**src/rtl/lsu_pkg.sv**
```systemverilog
// Shared definitions for the load/store unit handshake block:
// size encodings, FSM state type and the size-to-byte-count helper.
package lsu_pkg;

  localparam logic [1:0] SIZE_BYTE   = 2'd0;
  localparam logic [1:0] SIZE_HALF   = 2'd1;
  localparam logic [1:0] SIZE_WORD   = 2'd2;
  localparam logic [1:0] SIZE_DOUBLE = 2'd3;

  typedef enum logic [1:0] {
    IDLE     = 2'd0,
    MEM_REQ  = 2'd1,
    MEM_WAIT = 2'd2,
    RSP      = 2'd3
  } lsu_state_e;

  function automatic logic [3:0] size_bytes(input logic [1:0] size);
    return 4'd1 << size;
  endfunction

endpackage

```
**src/rtl/lsu_lane.sv**
```systemverilog
// Combinational lane steering: byte enables, store data shift and
// load data extraction with sign/zero extension.
module lsu_lane
  import lsu_pkg::*;
#(
  parameter int DATA_WIDTH = 32
) (
  input  logic [1:0]                      size,
  input  logic                            is_unsigned,
  input  logic [$clog2(DATA_WIDTH/8)-1:0] offset,
  input  logic [DATA_WIDTH-1:0]           wdata,
  input  logic [DATA_WIDTH-1:0]           rdata,
  output logic [DATA_WIDTH/8-1:0]         be,
  output logic [DATA_WIDTH-1:0]           wdata_lane,
  output logic [DATA_WIDTH-1:0]           rdata_ext
);

  localparam int unsigned NB = DATA_WIDTH / 8;

  logic [3:0]            nbytes;
  logic [NB-1:0]         be_base;
  logic [DATA_WIDTH-1:0] keep;
  logic [DATA_WIDTH-1:0] rshift;
  logic                  sign;

  always_comb begin
    nbytes = size_bytes(size);
    // Clamp so an illegal double on a narrow bus never selects past the MSB.
    if (32'(nbytes) > NB) nbytes = 4'(NB);

    be_base = '0;
    for (int unsigned i = 0; i < NB; i++) begin
      if (i < 32'(nbytes)) be_base[i] = 1'b1;
    end

    keep = '0;
    for (int unsigned i = 0; i < DATA_WIDTH; i++) begin
      if (i < 32'(nbytes) * 8) keep[i] = 1'b1;
    end

    rshift = rdata >> {offset, 3'b000};

    sign = 1'b0;
    for (int unsigned i = 0; i < DATA_WIDTH; i++) begin
      if (i == 32'(nbytes) * 8 - 1) sign = rshift[i];
    end

    be         = be_base << offset;
    wdata_lane = wdata << {offset, 3'b000};
    rdata_ext  = (rshift & keep) | ((sign & ~is_unsigned) ? ~keep : '0);
  end

endmodule

```
**src/rtl/lsu_hs.sv**
```systemverilog
// Single-outstanding load/store unit: request capture, memory handshake,
// response hold. Lane steering lives in lsu_lane.
module lsu_hs
  import lsu_pkg::*;
#(
  parameter int ADDR_WIDTH = 12,
  parameter int DATA_WIDTH = 32
) (
  input  logic                      clk_i,
  input  logic                      rst_i,
  input  logic                      req_valid_i,
  output logic                      req_ready_o,
  input  logic                      req_we_i,
  input  logic [1:0]                req_size_i,
  input  logic                      req_unsigned_i,
  input  logic [ADDR_WIDTH-1:0]     req_addr_i,
  input  logic [DATA_WIDTH-1:0]     req_wdata_i,
  output logic                      rsp_valid_o,
  input  logic                      rsp_ready_i,
  output logic [DATA_WIDTH-1:0]     rsp_rdata_o,
  output logic                      rsp_err_o,
  output logic                      mem_req_o,
  input  logic                      mem_gnt_i,
  output logic                      mem_we_o,
  output logic [DATA_WIDTH/8-1:0]   mem_be_o,
  output logic [ADDR_WIDTH-1:0]     mem_addr_o,
  output logic [DATA_WIDTH-1:0]     mem_wdata_o,
  input  logic                      mem_rvalid_i,
  input  logic [DATA_WIDTH-1:0]     mem_rdata_i
);

  localparam int unsigned NB = DATA_WIDTH / 8;
  localparam int unsigned OW = $clog2(NB);

  lsu_state_e state, state_nxt;

  logic                  we_q;
  logic                  uns_q;
  logic                  err_q;
  logic [1:0]            size_q;
  logic [ADDR_WIDTH-1:0] addr_q;
  logic [DATA_WIDTH-1:0] wdata_q;
  logic [DATA_WIDTH-1:0] rdata_q;

  logic [OW-1:0]         req_off;
  logic [OW-1:0]         align_mask;
  logic                  req_err;
  logic                  accept;
  logic                  in_req;
  logic                  in_rsp;

  logic [NB-1:0]         lane_be;
  logic [DATA_WIDTH-1:0] lane_wdata;
  logic [DATA_WIDTH-1:0] lane_rdata;

  always_comb begin
    req_off    = req_addr_i[OW-1:0];
    align_mask = OW'(size_bytes(req_size_i) - 4'd1);
    req_err    = ((req_off & align_mask) != '0) || (32'(size_bytes(req_size_i)) > NB);
  end

  assign accept = (state == IDLE) && req_valid_i;

  always_comb begin
    state_nxt = state;
    case (state)
      IDLE:     if (req_valid_i)  state_nxt = req_err ? RSP : MEM_REQ;
      MEM_REQ:  if (mem_gnt_i)    state_nxt = we_q ? RSP : MEM_WAIT;
      MEM_WAIT: if (mem_rvalid_i) state_nxt = RSP;
      RSP:      if (rsp_ready_i)  state_nxt = IDLE;
      default:                    state_nxt = IDLE;
    endcase
  end

  always_ff @(posedge clk_i) begin
    if (rst_i) begin
      state   <= IDLE;
      we_q    <= 1'b0;
      uns_q   <= 1'b0;
      err_q   <= 1'b0;
      size_q  <= '0;
      addr_q  <= '0;
      wdata_q <= '0;
      rdata_q <= '0;
    end else begin
      state <= state_nxt;
      if (accept) begin
        we_q    <= req_we_i;
        uns_q   <= req_unsigned_i;
        err_q   <= req_err;
        size_q  <= req_size_i;
        addr_q  <= req_addr_i;
        wdata_q <= req_wdata_i;
        rdata_q <= '0;
      end
      if (state == MEM_WAIT && mem_rvalid_i) rdata_q <= lane_rdata;
    end
  end

  lsu_lane #(
    .DATA_WIDTH (DATA_WIDTH)
  ) u_lane (
    .size        (size_q),
    .is_unsigned (uns_q),
    .offset      (addr_q[OW-1:0]),
    .wdata       (wdata_q),
    .rdata       (mem_rdata_i),
    .be          (lane_be),
    .wdata_lane  (lane_wdata),
    .rdata_ext   (lane_rdata)
  );

  assign in_req = (state == MEM_REQ);
  assign in_rsp = (state == RSP);

  // Outputs are gated by state so idle/reset values are zero regardless of
  // what the capture registers last held.
  assign req_ready_o = (state == IDLE);
  assign rsp_valid_o = in_rsp;
  assign rsp_err_o   = in_rsp & err_q;
  assign rsp_rdata_o = in_rsp ? rdata_q : '0;
  assign mem_req_o   = in_req;
  assign mem_we_o    = in_req & we_q;
  assign mem_be_o    = in_req ? lane_be : '0;
  assign mem_addr_o  = in_req ? {addr_q[ADDR_WIDTH-1:OW], {OW{1'b0}}} : '0;
  assign mem_wdata_o = in_req ? lane_wdata : '0;

endmodule
```
**config.mk**
```make
export PLATFORM = ihp-sg13g2
export DESIGN_NAME = lsu_hs
export DESIGN_NICKNAME = d
export VERILOG_FILES = /design/src/rtl/lsu_pkg.sv /design/src/rtl/lsu_lane.sv /design/src/rtl/lsu_hs.sv
export SDC_FILE = /design/constraint.sdc
export NUM_CORES = 1
export LEC_CHECK = 0
export BUFFER_PORTS_ARGS = -buffer_cell sg13g2_buf_4
export CORE_ASPECT_RATIO = 0.75
export CORE_MARGIN = 24
export CORE_UTILIZATION = 57
export DETAILED_ROUTE_END_ITERATION = 10
export PLACE_DENSITY = 0.88
export SKIP_LAST_GASP = 1
export SLEW_MARGIN = 25
export SYNTH_ARGS = -nofsm -noshare
export SYNTH_HDL_FRONTEND = slang
export SYNTH_SLANG_ARGS = --single-unit
```
**constraint.sdc**
```tcl
create_clock -name clk_i -period 2.4 [get_ports clk_i]
set_input_delay 0.36 -clock clk_i [delete_from_list [all_inputs] [get_ports clk_i]]
set_output_delay 0.36 -clock clk_i [all_outputs]
set_load 0.02 [all_outputs]
```
# [Yosys cells after proc, flatten, opt, wreduce, memory -nomap -nowiden]
# Index checks and enable logic that the tools add are counted.
[op_classes] addsub=2 order_cmp=38 eq_ne=38 shifts=5 mux=83 n_bitwise=8 reduce_logical=8
[ops] cell="== test 5 x 32 -> 1 bit (first input constant)" count=16
[ops] cell="== test 4 x 32 -> 1 bit (first input constant)" count=8
[ops] cell="2-to-1 mux 32 bit" count=5
[ops] cell="== test 3 x 32 -> 1 bit (first input constant)" count=4
[ops] cell="< comparator 5 x 7 -> 1 bit (first input constant)" count=16
[ops] cell="2-to-1 mux 1 bit" count=69
[ops] cell="== test 2 x 32 -> 1 bit (first input constant)" count=2
[ops] cell="< comparator 4 x 7 -> 1 bit (first input constant)" count=8
[ops] cell="bitwise AND 32 bit" count=1
[ops] cell="== test 1 x 32 -> 1 bit (first input constant)" count=1
[ops] cell="zero test 32 bit" count=1
[ops] cell="NOT 32 bit" count=1
[ops] cell="OR 32 bit" count=1
[ops] cell="left shift 32 x 5 -> 32 bit" count=1
[ops] cell=">> shifter 32 x 5 -> 32 bit" count=1
[ops] cell="< comparator 3 x 7 -> 1 bit (first input constant)" count=4
[ops] cell="< comparator 1 x 7 -> 1 bit (first input constant)" count=2
[ops] cell="< comparator 2 x 7 -> 1 bit (first input constant)" count=2
[ops] cell="2-to-1 mux 12 bit" count=1
[ops] cell="2-to-1 mux 2 bit" count=5
[ops] cell="greater-than comparator 4 x 3 -> 1 bit (second input constant)" count=2
[ops] cell="< comparator 1 x 4 -> 1 bit (first input constant)" count=2
[ops] cell="< comparator 2 x 4 -> 1 bit (first input constant)" count=2
[ops] cell="2-to-1 mux 4 bit" count=2
[ops] cell="other kinds (16)" count=25
[word_totals] regBits=83 in_bits=86 out_inout_bits=85 word_cells=190

# [Longest topological paths before layout]
# Gate-level depths: netlist (run 1).
[depth] depth_word=41 mapped_depth=8 mapped_depth_nobuf=5

# [By module]
# Synthesis (run 1) repeated with hierarchy kept, for this count alone.
[unflattened] hier_cells=703 area_unflattened_um2=10105.9
[by_module_without_submodules] module="lsu_hs" n_inst=1 cells_per_inst=479 area_per_inst_um2=7765.6 seq_area_each_um2=4066.1
[by_module_without_submodules] module="lsu_lane" n_inst=1 cells_per_inst=224 area_per_inst_um2=2340.3 seq_area_each_um2=0.0

# [Worst setup path after synthesis (run 1)]
# No wires, ideal clock.
[synth_timing] path_kind="register to output" start="reg addr_q[1]" end="out mem_wdata_o[25]" arrival_ns=0.947 required_ns=2.040 setup_slack_ns=1.093 stages_incl_launch_ff=8 path_buffers=4 cell_sequence="dfrbpq_1 buf_8 buf_8 buf_8 buf_2 mux2_1 nor2_1 nor3_1"
[synth_between] elab_chain_len=2
[synth_rtl] item="from (decl)" line="lsu_hs.sv:41" source="logic [ADDR_WIDTH-1:0] addr_q;"
[synth_rtl] item="from (signal assigned)" line="lsu_hs.sv:92" source="addr_q <= req_addr_i;"
[synth_rtl] item="left shift 32 x 5 -> 32 bit" line="lsu_lane.sv:49" source="wdata_lane = wdata << {offset, 3'b000};"
[synth_rtl] item="2-to-1 mux 32 bit" line="lsu_hs.sv:126" source="assign mem_wdata_o = in_req ? lane_wdata : '0;"
[synth_rtl] item="to (decl)" line="lsu_hs.sv:27" source="output logic [DATA_WIDTH-1:0] mem_wdata_o,"
# No other way between the ends.

# [Worst setup path in the final report (run 1)]
[layout_timing] start="reg state[1]" end="out rsp_rdata_o[24]"
[layout_between] elab_chain_len=2
[layout_rtl] item="from (decl)" line="lsu_hs.sv:35" source="lsu_state_e state, state_nxt;"
[layout_rtl] item="from (signal assigned)" line="lsu_hs.sv:86" source="state <= state_nxt;"
[layout_rtl] item="== test 2 bit" line="lsu_hs.sv:114" source="assign in_rsp = (state == RSP);"
[layout_rtl] item="2-to-1 mux 32 bit" line="lsu_hs.sv:121" source="assign rsp_rdata_o = in_rsp ? rdata_q : '0;"
[layout_rtl] item="to (decl)" line="lsu_hs.sv:20" source="output logic [DATA_WIDTH-1:0] rsp_rdata_o,"
# No other way between the ends.

==> results of run 1 <==
stage by stage:
stage | utilization | power (uW) | hold WS (ns) | cells
finish | 0.825 | 4100 | 0.228 | 863
floorplan | - | 2420 | 0.276 | 660
global placement | 0.772 | 2600 | 0.285 | 833
global route | 0.825 | 4240 | 0.212 | 863
detailed placement | 0.772 | 2620 | 0.292 | 833
CTS | 0.825 | 4110 | 0.214 | 863
layer usage:
layer   up-vias  part of all wire
Metal3      210              0.45
Metal2     2279              0.50
Metal4        2             0.046
Metal1     2471                 -
Metal5        -           0.00020
power groups by stage:
stage          registers, uW  clock network [uW]  logic (uW)
5_1_grt                 2060                1570         614
3_3_place_gp            2060                   0         531
6_report                2050                1490         564
3_5_place_dp            2070                   0         548
4_1_cts                 2050                1500         555
2_1_floorplan           2040                   0         375
cells by family after synthesis:
| family | after synthesis |
|---|---|
| AOI/OAI and AO/OA | 109 |
| xor gates and xnor gates | 1 |
| buffers and inverters | 59 |
| DFF | 83 |
| muxes | 50 |
| other | 2 |
| and+or+nand+nor | 273 |
cells in the final DEF, fill, tap and decap left out:
cell type	count
a21oi_2	1
nor3_2	2
nor2_2	2
a21oi_1	61
a221oi_1	2
buf_2	1
dfrbpq_1	83
nand2_1	126
buf_16	16
tielo	2
nand3_1	9
xor2_1	1
buf_1	57
nand2b_1	11
nand3b_1	2
and2_1	62
nor3_1	8
or4_1	1
mux2_1	50
a22oi_1	41
nor2_1	45
nor2b_1	2
and3_1	1
nand2_2	1
tiehi	83
inv_4	1
o21ai_1	3
a21o_1	1
buf_4	168
buf_8	1
nor4_2	1
inv_1	18
layout make-up:
class,count,area [um2],area share
multi-input combinational,433,4220,0.334
sequential,83,4070,0.322
timing repair buffer,226,2860,0.227
clock buffer,17,749,0.0594
tie,85,617,0.0489
clock inverter,13,70.8,0.00561
inverter,6,38.1,0.00302
sequential cells by signal, indices dropped and copies added (netlist names):
register	count
rdata_q	32
wdata_q	32
addr_q	12
size_q	2
state	2
err_q	1
uns_q	1
we_q	1
worst max path at each step:
stage / from / end / slack, ns
final: state[1] / rsp_rdata_o[24] / 0.58
after CTS: state[1] / rsp_rdata_o[5] / 0.57
after global routing: state[1] / rsp_rdata_o[5] / 0.46
after floorplan: addr_q[1] / mem_wdata_o[25] / 1.09
after detailed placement: addr_q[0] / rdata_q[1] / 0.80
after global placement: addr_q[0] / rdata_q[2] / 0.88
worst max-delay path, cell delays in order (launching register included):
cell	delay, ns
dfrbpq_1	0.19
buf_1	0.16
and2_1	0.24
buf_2	0.17
buf_1	0.17
and2_1	0.13
buf_4	0.10
==> flow_metrics.tcl, run 1 <==
set metrics [dict create \
    status "finished with violations" \
    violations "max-fanout violations" \
    worst_slew_pin_slew_ns 0.442 \
    drv_fanout 1 \
    place_area_um2 11800 \
    fmax_mhz 550 \
    die-width_um 193 \
    pwr-share-seq 0.500 \
    start_util 0.585 \
    rrSetupSlack_ns 0.74 \
    nWellTaps 0 \
    drc 0 \
    clkPwrFrac 0.362 \
    dpl_worst_slack_ns 0.799 \
    drt_iter0_drc 399 \
    crit_type "register to output pin" \
    num_io_pins 171 \
    path_clk_slew_ns 0.03 \
    num_vias 4962 \
    yosysSeqAreaShare 0.455 \
    endpoint_kind "output pin" \
    die_y_um 157 \
    cts_tree "done" \
    clockBufferDepth 2 \
    syn_inst 577 \
    grt_max_degree 17 \
    post-route-period-util 0.758 \
    synth_seq_cells 83 \
    synthToLayoutAreaGrowth_pct 41.1 \
    synthSimpleGateAreaFrac 0.248 \
    grt-busiest-layer "Metal2" \
    holdCritPathClass "primary input to register" \
    min_path_cells 2 \
    min_from "rst_i" \
    cp_data_arrival_time_ns 1.46 \
    synth_comb_area_leader "simple AND/OR/NAND/NOR gates" \
    cap_violations 0 \
    antennaDiodeCount 0 \
    pwr_density_cell_nw_per_um2 325 \
    finalWeightedCongestion 0.590 \
    grt_use_metal2 0.277 \
    layout.nets 938 \
    portBuffers 168 \
    post_cts_resized 0 \
    synth-xor-area-share 0.00162 \
    period_needed_ns 1.82 \
    muxShareOfSynthArea 0.101 \
    worstPathRequired_ns 2.04 \
    reg2reg_from "addr_q[0]" \
    wl_metal2_mm 12.3 \
    viasPerCell 5.75 \
    synth_cell_type_count 31 \
    yosysWarnings 1 \
    synth_compound_area_frac 0.121 \
    ctsHtreeMaxLevel 4 \
    synth_common_cells "nand2_1, dfrbpq_1, and2_1" \
    p_int_uw 3270 \
    wl_per_cell_um 28.4 \
    cts_sinks 83 \
    yosysMostFrequentCell "nand2_1" \
    use_metal4 0.00150 \
    fillers 582 \
    setup_tns_ns 0 \
    syn-cell-area_um2 8950 \
    grt_pass1_wl_mm 36.8 \
    insertion_delay_ns 0.30 \
    core-area_um2 15300 \
    min_to "uns_q" \
    setup_viol 0 \
    switching_share 0.203 \
    power_frac_comb 0.137 \
    num_rows 28 \
    ys_top_cells_by_area "dfrbpq_1, nand2_1, mux2_1" \
    metal3_length_mm 11.1 \
    reg2regPathDepth 8 \
    cp_max_fo 8 \
    drive_gt1_frac 0.225 \
    grtUsageTotal 0.110 \
    skew_ns 0.00464 \
    cts_setup_buffers 0 \
    syn_avg_cell_area_um2 15.5 \
    switchingPower_uw 834 \
    ir_drop_uv 5190 \
    p_leak_uw 0.280 \
    wirelength_mm 24.5 \
    grt_overflow 0 \
    cts-buffers-inserted 17 \
    metal4_length_mm 1.13 \
    finalInstanceArea_um2 12600 \
    finalMaxSlewViolations 0 \
    rsz0062_at_grt "false" \
    die-area_um2 30200 \
    yosysTopAreaCell "dfrbpq_1" \
    hold_viol_final 0 \
    slew_headroom 0.824 \
    cts-root-buf "buf_8" \
    hpwlAfterDp_mm 20.0 \
    synth_top_area_frac 0.455 \
    cts_hold_buf 0 \
    start_kind "register" \
    first_pass_iters 4 \
    grt_util_metal3 0.174 \
    setup_slack_ns 0.580 \
    ant_nets 0 \
    r2r_end "rdata_q[1]" \
    synth-main-ff-cell "dfrbpq_1" \
    grt_pass1_vias 4999 \
    antenna_found_initial 0 \
]
(Power assumes the default switching activity.)
==> run 2, diff against run 1 <==
ABC_AREA = 1   (was not set)
CORE_UTILIZATION = 48   (was 57)
PLACE_DENSITY = 0.78   (was 0.88)
clock period = 1.6 ns   (was 2.4 ns; I/O delays follow)
==> run 2 against run 1 <==
Effect of this change:
- the run still ends with max-fanout violations unresolved
- final area rose by 5.2%
- core utilization fell by 12 points
- hold slack got worse by 0.12 ns
- die area rose by 17%
- synthesized cell count rose by 20%
- power rose by 110%
- synthesized area rose by 4.0%
- wire length rose by 1.5%
- non-clock buffer count rose by 22
- combinational power rose to 5.0 times the previous value
- sequential share of layout area fell by 1.5 points
- critical path type unchanged
- largest cell class unchanged
- largest power group unchanged
==> flow_metrics.tcl, run 2 <==
set metrics [dict create \
    synth_common_cells "nand2_1, o21ai_1, a21oi_1, dfrbpq_1, inv_1" \
    synth_top_area_frac 0.437 \
    grt_pass1_vias 5645 \
    num_io_pins 171 \
    ctsHtreeMaxLevel 4 \
    finalWeightedCongestion 0.569 \
    yosysSeqAreaShare 0.437 \
    cts-buffers-inserted 17 \
    fin_util 0.707 \
    worstPathRequired_ns 1.36 \
    antennaDiodeCount 0 \
    fmax_mhz 674 \
    rrSetupSlack_ns 0.28 \
    wirelength_mm 24.9 \
    critical_path.endpoint "mem_wdata_o[26]" \
    syn-cell-area_um2 9300 \
    drv_fanout 1 \
    skew_ns 0.00332 \
    nWellTaps 0 \
    ant_nets 0 \
    portBuffers 168 \
    violations "max-fanout violations" \
    drc 0 \
    cts-root-buf "buf_8" \
    yosysWarnings 1 \
    slew_headroom 0.907 \
    clockBufferDepth 2 \
    setup_viol 0 \
    drt_iter0_drc 339 \
    grt_max_degree 17 \
    start_util 0.495 \
    wl_per_cell_um 24.9 \
    final_cell_mix "buf_4, nand2_1, o21ai_1, a21oi_1, tiehi" \
    holdCritPathClass "primary input to register" \
    yosysTopAreaCell "dfrbpq_1" \
    drive_gt1_frac 0.254 \
    cts_sinks 83 \
    status "finished with violations" \
    cap_violations 0 \
    largest_registers "rdata_q (32), wdata_q (32), addr_q (12)" \
    metal4_length_um 920 \
    post-route-period-util 0.927 \
    core-area_um2 18800 \
    p_leak_uw 0.436 \
    hpwlAfterDp_mm 20.8 \
    first_pass_iters 4 \
    yosysMostFrequentCell "nand2_1" \
    ys_top_cells_by_area "dfrbpq_1, nand2_1, o21ai_1" \
    layout.nets 1073 \
    fillers 961 \
    cp_data_arrival_time_ns 1.24 \
    syn_avg_cell_area_um2 13.4 \
    metal3_length_mm 10.8 \
    setup_tns_ns 0 \
    synth_seq_cells 83 \
    syn_inst 693 \
    synth_cell_type_count 27 \
    die-area_um2 35200 \
    grt_overflow 0 \
    period_needed_ns 1.48 \
    hold_viol_final 0 \
    viasPerCell 5.32 \
    rsz0062_at_grt "true" \
    synth-main-ff-cell "dfrbpq_1" \
    reg2reg_from "state[0]" \
    grt_pass1_wl_mm 38.4 \
    wl_metal2_mm 13.1 \
    antenna_found_initial 0 \
    reg2regPathDepth 7 \
    cts_tree "done" \
    num_vias 5306 \
    ir_drop_uv 12600 \
    finalMaxSlewViolations 0 \
    grtUsageTotal 0.0960 \
    r2r_end "wdata_q[0]" \
    synthToLayoutAreaGrowth_pct 42.7 \
    cp-startpoint "addr_q[0]" \
    cts_hold_buf 0 \
    worst_slew_pin_slew_ns 0.233 \
    die_y_um 169 \
    start_kind "register" \
    die-width_um 209 \
    cp_max_fo 8 \
    insertion_delay_ns 0.29 \
    endpoint_kind "output pin" \
    layout_commonest_cell "buf_4" \
    path_clk_slew_ns 0.03 \
    crit_type "register to output pin" \
    pwr_density_cell_nw_per_um2 652 \
    min_path_cells 2 \
    num_rows 31 \
]
-- run 2: metrics by stage --
stage / worst slack (ns) / power [uW] / cell area (um2) / cells / hold slack (ns)
finish: 0.117 / 8660 / 13300 / 998 / 0.110
global route: -0.00554 / 9120 / 13300 / 998 / 0.0962
CTS: 0.00711 / 8650 / 13200 / 999 / 0.0921
detailed placement: 0.201 / 6380 / 12400 / 966 / 0.285
global placement: 0.268 / 6300 / 12400 / 966 / 0.281
floorplan: 0.411 / 5480 / 9910 / 776 / 0.266
-- run 2: how the worst min path moves through the flow --
stage          slack [ns]     endpoint        from
2_1_floorplan        0.27        uns_q       uns_q
3_3_place_gp         0.28   addr_q[11]  addr_q[11]
3_5_place_dp         0.29    addr_q[9]   addr_q[9]
4_1_cts              0.09  rdata_q[10]       rst_i
5_1_grt               0.1   rdata_q[9]       rst_i
6_report             0.11  rdata_q[10]       rst_i
-- run 2: what timing repair did --
item	CTS	global route
setup endpoints to repair	31	57
pin swaps	1	2
resized for setup	2	16
setup buffers	3	0
-- run 2: cell type report --
class	count	area [um2]	area share
tie	85	617	0.0465
multi-input combinational	491	4350	0.328
sequential	83	4070	0.307
inverter	61	359	0.0271
clock buffer	17	749	0.0564
clock inverter	13	70.8	0.00533
timing repair buffer	248	3060	0.230
-- run 2: logic make-up (layout without fill, tap and decap cells) --
kind of cell | Yosys count | count (layout) | synth area share
buffers and inverters | 117 | 339 | 0.0956
flip-flops | 83 | 83 | 0.437
AO/OA/AOI/OAI | 204 | 204 | 0.206
multiplexers | 7 | 7 | 0.0137
other | 2 | 85 | 0.00156
AND/OR/NAND/NOR | 280 | 280 | 0.246
-- run 2: layer usage --
layer,vias to the layer above,GRT usage,part of all wire
Metal1,2816,-,-
Metal2,2351,0.238,0.53
Metal3,135,0.153,0.43
Metal4,4,0.00250,0.037
Metal5,-,0,0.00060
-- run 2: report_power, final --
group	switching [uW]	total [uW]	internal, uW
clock	694	2210	1520
sequential	180	3650	3470
combinational	1740	2800	1060
total	2610	8660	6040
-- run 2: critical path: stages (launching register included) --
cell and delay [ns]:
dfrbpq_2 0.25, buf_2 0.16, buf_2 0.14, nand2_1 0.07
o21ai_1 0.06, nand2_1 0.07, o21ai_1 0.06, buf_4 0.14
==> run 3, diff against run 2 <==
BUFFER_PORTS_ARGS = not set   (was -buffer_cell sg13g2_buf_4)
CELL_PAD_IN_SITES_DETAIL_PLACEMENT = 1   (was not set)
CELL_PAD_IN_SITES_GLOBAL_PLACEMENT = 1   (was not set)
CORE_UTILIZATION = 43   (was 48)
DONT_BUFFER_PORTS = 1   (was not set)
==> run 3 against run 2 <==
Effect of this change:
- the run still ends with max-fanout violations unresolved
- sequential power barely moved
- highest routed layer is now Metal4
- fmax fell by 2.1%
- critical path depth fell by 1
- core utilization fell by 18 points
- first-iteration DRC count fell by 28%
- power fell by 2.0%
- clock power barely moved
- die area rose by 8.6%
- wire length rose by 4.8%
- critical endpoint is now mem_wdata_o[23]
- clock skew rose by 0.00097 ns
- hold slack got worse by 0.11 ns
- final cell count fell by 13%
==> flow_metrics.tcl, run 3 (synthesis gave the netlist of run 2 again) <==
set metrics [dict create \
    final_cell_mix "nand2_1, o21ai_1, a21oi_1, tiehi, dfrbpq_1" \
    timing.critical_path.mode_cell "nand2_2" \
    post-route-period-util 0.947 \
    ant_nets 0 \
    portBuffers 0 \
    skew_ns 0.00428 \
    num_vias 4919 \
    cts-root-buf "buf_8" \
    rsz0062_at_grt "false" \
    cp_data_arrival_time_ns 1.28 \
    setup_viol 0 \
    rrSetupSlack_ns 0.17 \
    cap_violations 0 \
    synthToLayoutAreaGrowth_pct 20.2 \
    drc 0 \
    ctsHtreeMaxLevel 4 \
    finalWeightedCongestion 0.533 \
    core-area_um2 21100 \
    min_from "rst_i" \
    holdCritPathClass "primary input to register" \
    start_kind "register" \
    finalMaxSlewViolations 0 \
    seqCellArea_um2 4070 \
    setup_tns_ns 0 \
    cts-buffers-inserted 17 \
    violations "max-fanout violations" \
    hold_viol_final 0 \
    worstPathRequired_ns 1.36 \
    first_pass_iters 4 \
    viasPerCell 5.69 \
    r2r_end "rdata_q[9]" \
    fmax_mhz 660 \
    wl_per_cell_um 30.2 \
    p_leak_uw 0.585 \
    period_needed_ns 1.52 \
    start_util 0.440 \
    multi_input_area_um2 4330 \
    reg2reg_from "addr_q[0]" \
    insertion_delay_ns 0.30 \
    cts_tree "done" \
    endpoint_kind "output pin" \
    fin_util 0.529 \
    dpl_worst_slack_ns 0.212 \
    slowest_stage "o21ai_1" \
    min_to "rdata_q[11]" \
    crit_family "simple AND/OR/NAND/NOR gates" \
    grt_overflow 0 \
    drive_gt1_frac 0.125 \
    fillers 1551 \
    grt_pass1_vias 5291 \
    reg2regPathDepth 8 \
    layout_commonest_cell "nand2_1" \
    die-area_um2 38200 \
    layout.nets 939 \
    ir_drop_uv 9590 \
    hpwlAfterDp_mm 21.7 \
    drt_iter0_drc 245 \
    path_cells "inv_2 -> nand2_2 -> nor2_1 -> nand2_2 -> buf_2 -> o21ai_1" \
    clockBufferDepth 2 \
    drv_fanout 1 \
    wirelength_mm 26.1 \
    largest_registers "rdata_q (32), wdata_q (32), addr_q (12)" \
    path_clk_slew_ns 0.03 \
    grt_max_degree 26 \
    path_buf_inv 2 \
    num_io_pins 171 \
    cts_sinks 83 \
    cp_slowest_stage_delay_ns 0.28 \
    num_rows 33 \
    grt_pass1_wl_mm 38.7 \
    crit_type "register to output pin" \
    slew_headroom 0.878 \
    final_cells 864 \
    antennaDiodeCount 0 \
    setup_slack_ns 0.0849 \
    cp_max_fo 8 \
    die_y_um 175 \
    min_path_cells 1 \
    nWellTaps 0 \
    die-width_um 218 \
    pwr_density_cell_nw_per_um2 759 \
    grtUsageTotal 0.0904 \
    worst_slew_pin_slew_ns 0.306 \
    status "finished with violations" \
    antenna_found_initial 0 \
    post-place-cells 829 \
]
[run 3: cell count changes in the layout (fill, tap and decap cells not counted)]
| cell | change |
|---|---|
| buf_1 | +5 |
| inv_4 | -1 |
| buf_8 | +4 |
| dlygate4sd3_1 | +2 |
| nor2_1 | +3 |
| nor2_2 | -3 |
| nand2_2 | -1 |
| buf_2 | +24 |
| inv_2 | +1 |
| buf_4 | -169 |
| nand2_1 | +1 |
[run 3: how the worst max path moves through the flow]
stage | startpoint | cells past startpoint | end | slack, ns
CTS | addr_q[0] | 7 | mem_wdata_o[26] | -0.01
global placement | addr_q[0] | 7 | rdata_q[9] | 0.31
finish | state[1] | 6 | mem_wdata_o[23] | 0.08
global route | state[1] | 7 | mem_wdata_o[10] | 0.006
floorplan | addr_q[0] | 6 | mem_wdata_o[24] | 0.41
detailed placement | state[0] | 8 | rdata_q[5] | 0.21
[run 3: area by class of cell]
type	count	share of cell area
multi-input cells	491	0.387
flip-flops and latches	83	0.364
repair buffers	114	0.0882
clock buffers	17	0.0670
tie cells	85	0.0551
inverters	61	0.0318
clock inverters	13	0.00633
[run 3: where the power goes]
part	internal, uW	switching, uW
Combinational	877	1750
Clock	1520	710
Sequential	3470	166
Total	5870	2620
[run 3: timing repair]
action                                  in CTS  in global routing
setup buffers                                1                  1
hold buffers                                 2                  0
pin swaps                                    1                  1
endpoints found under the setup margin      23                 42
endpoints found under the hold margin        9                  0
gates resized for setup                      2                 10
gates cloned                                 0                  0
[run 3: stage by stage]
| step | hold WS, ns | instance area, um2 | power (uW) |
|---|---|---|---|
| floorplan | 0.266 | 9910 | 5480 |
| global placement | 0.279 | 10300 | 6090 |
| detailed placement | 0.284 | 10300 | 6220 |
| CTS | 0.00431 | 11100 | 8500 |
| global route | 0.0133 | 11200 | 8950 |
| finish | 0.00206 | 11200 | 8490 |
[run 3: layer usage]
layer	global-route usage	vias up	wire length (um)
Metal1	-	2546	-
Metal2	0.220	2308	13700
Metal3	0.149	65	12000
Metal4	0	0	361
Metal5	0	-	0
[run 3: worst reg2reg max path, stage by stage (launching register included)]
cell and delay (ns):
dfrbpq_2 0.19, buf_1 0.18, buf_1 0.20, buf_1 0.22
mux2_1 0.22, o21ai_1 0.11, nand2_1 0.08, nand2_1 0.05
a21oi_1 0.05
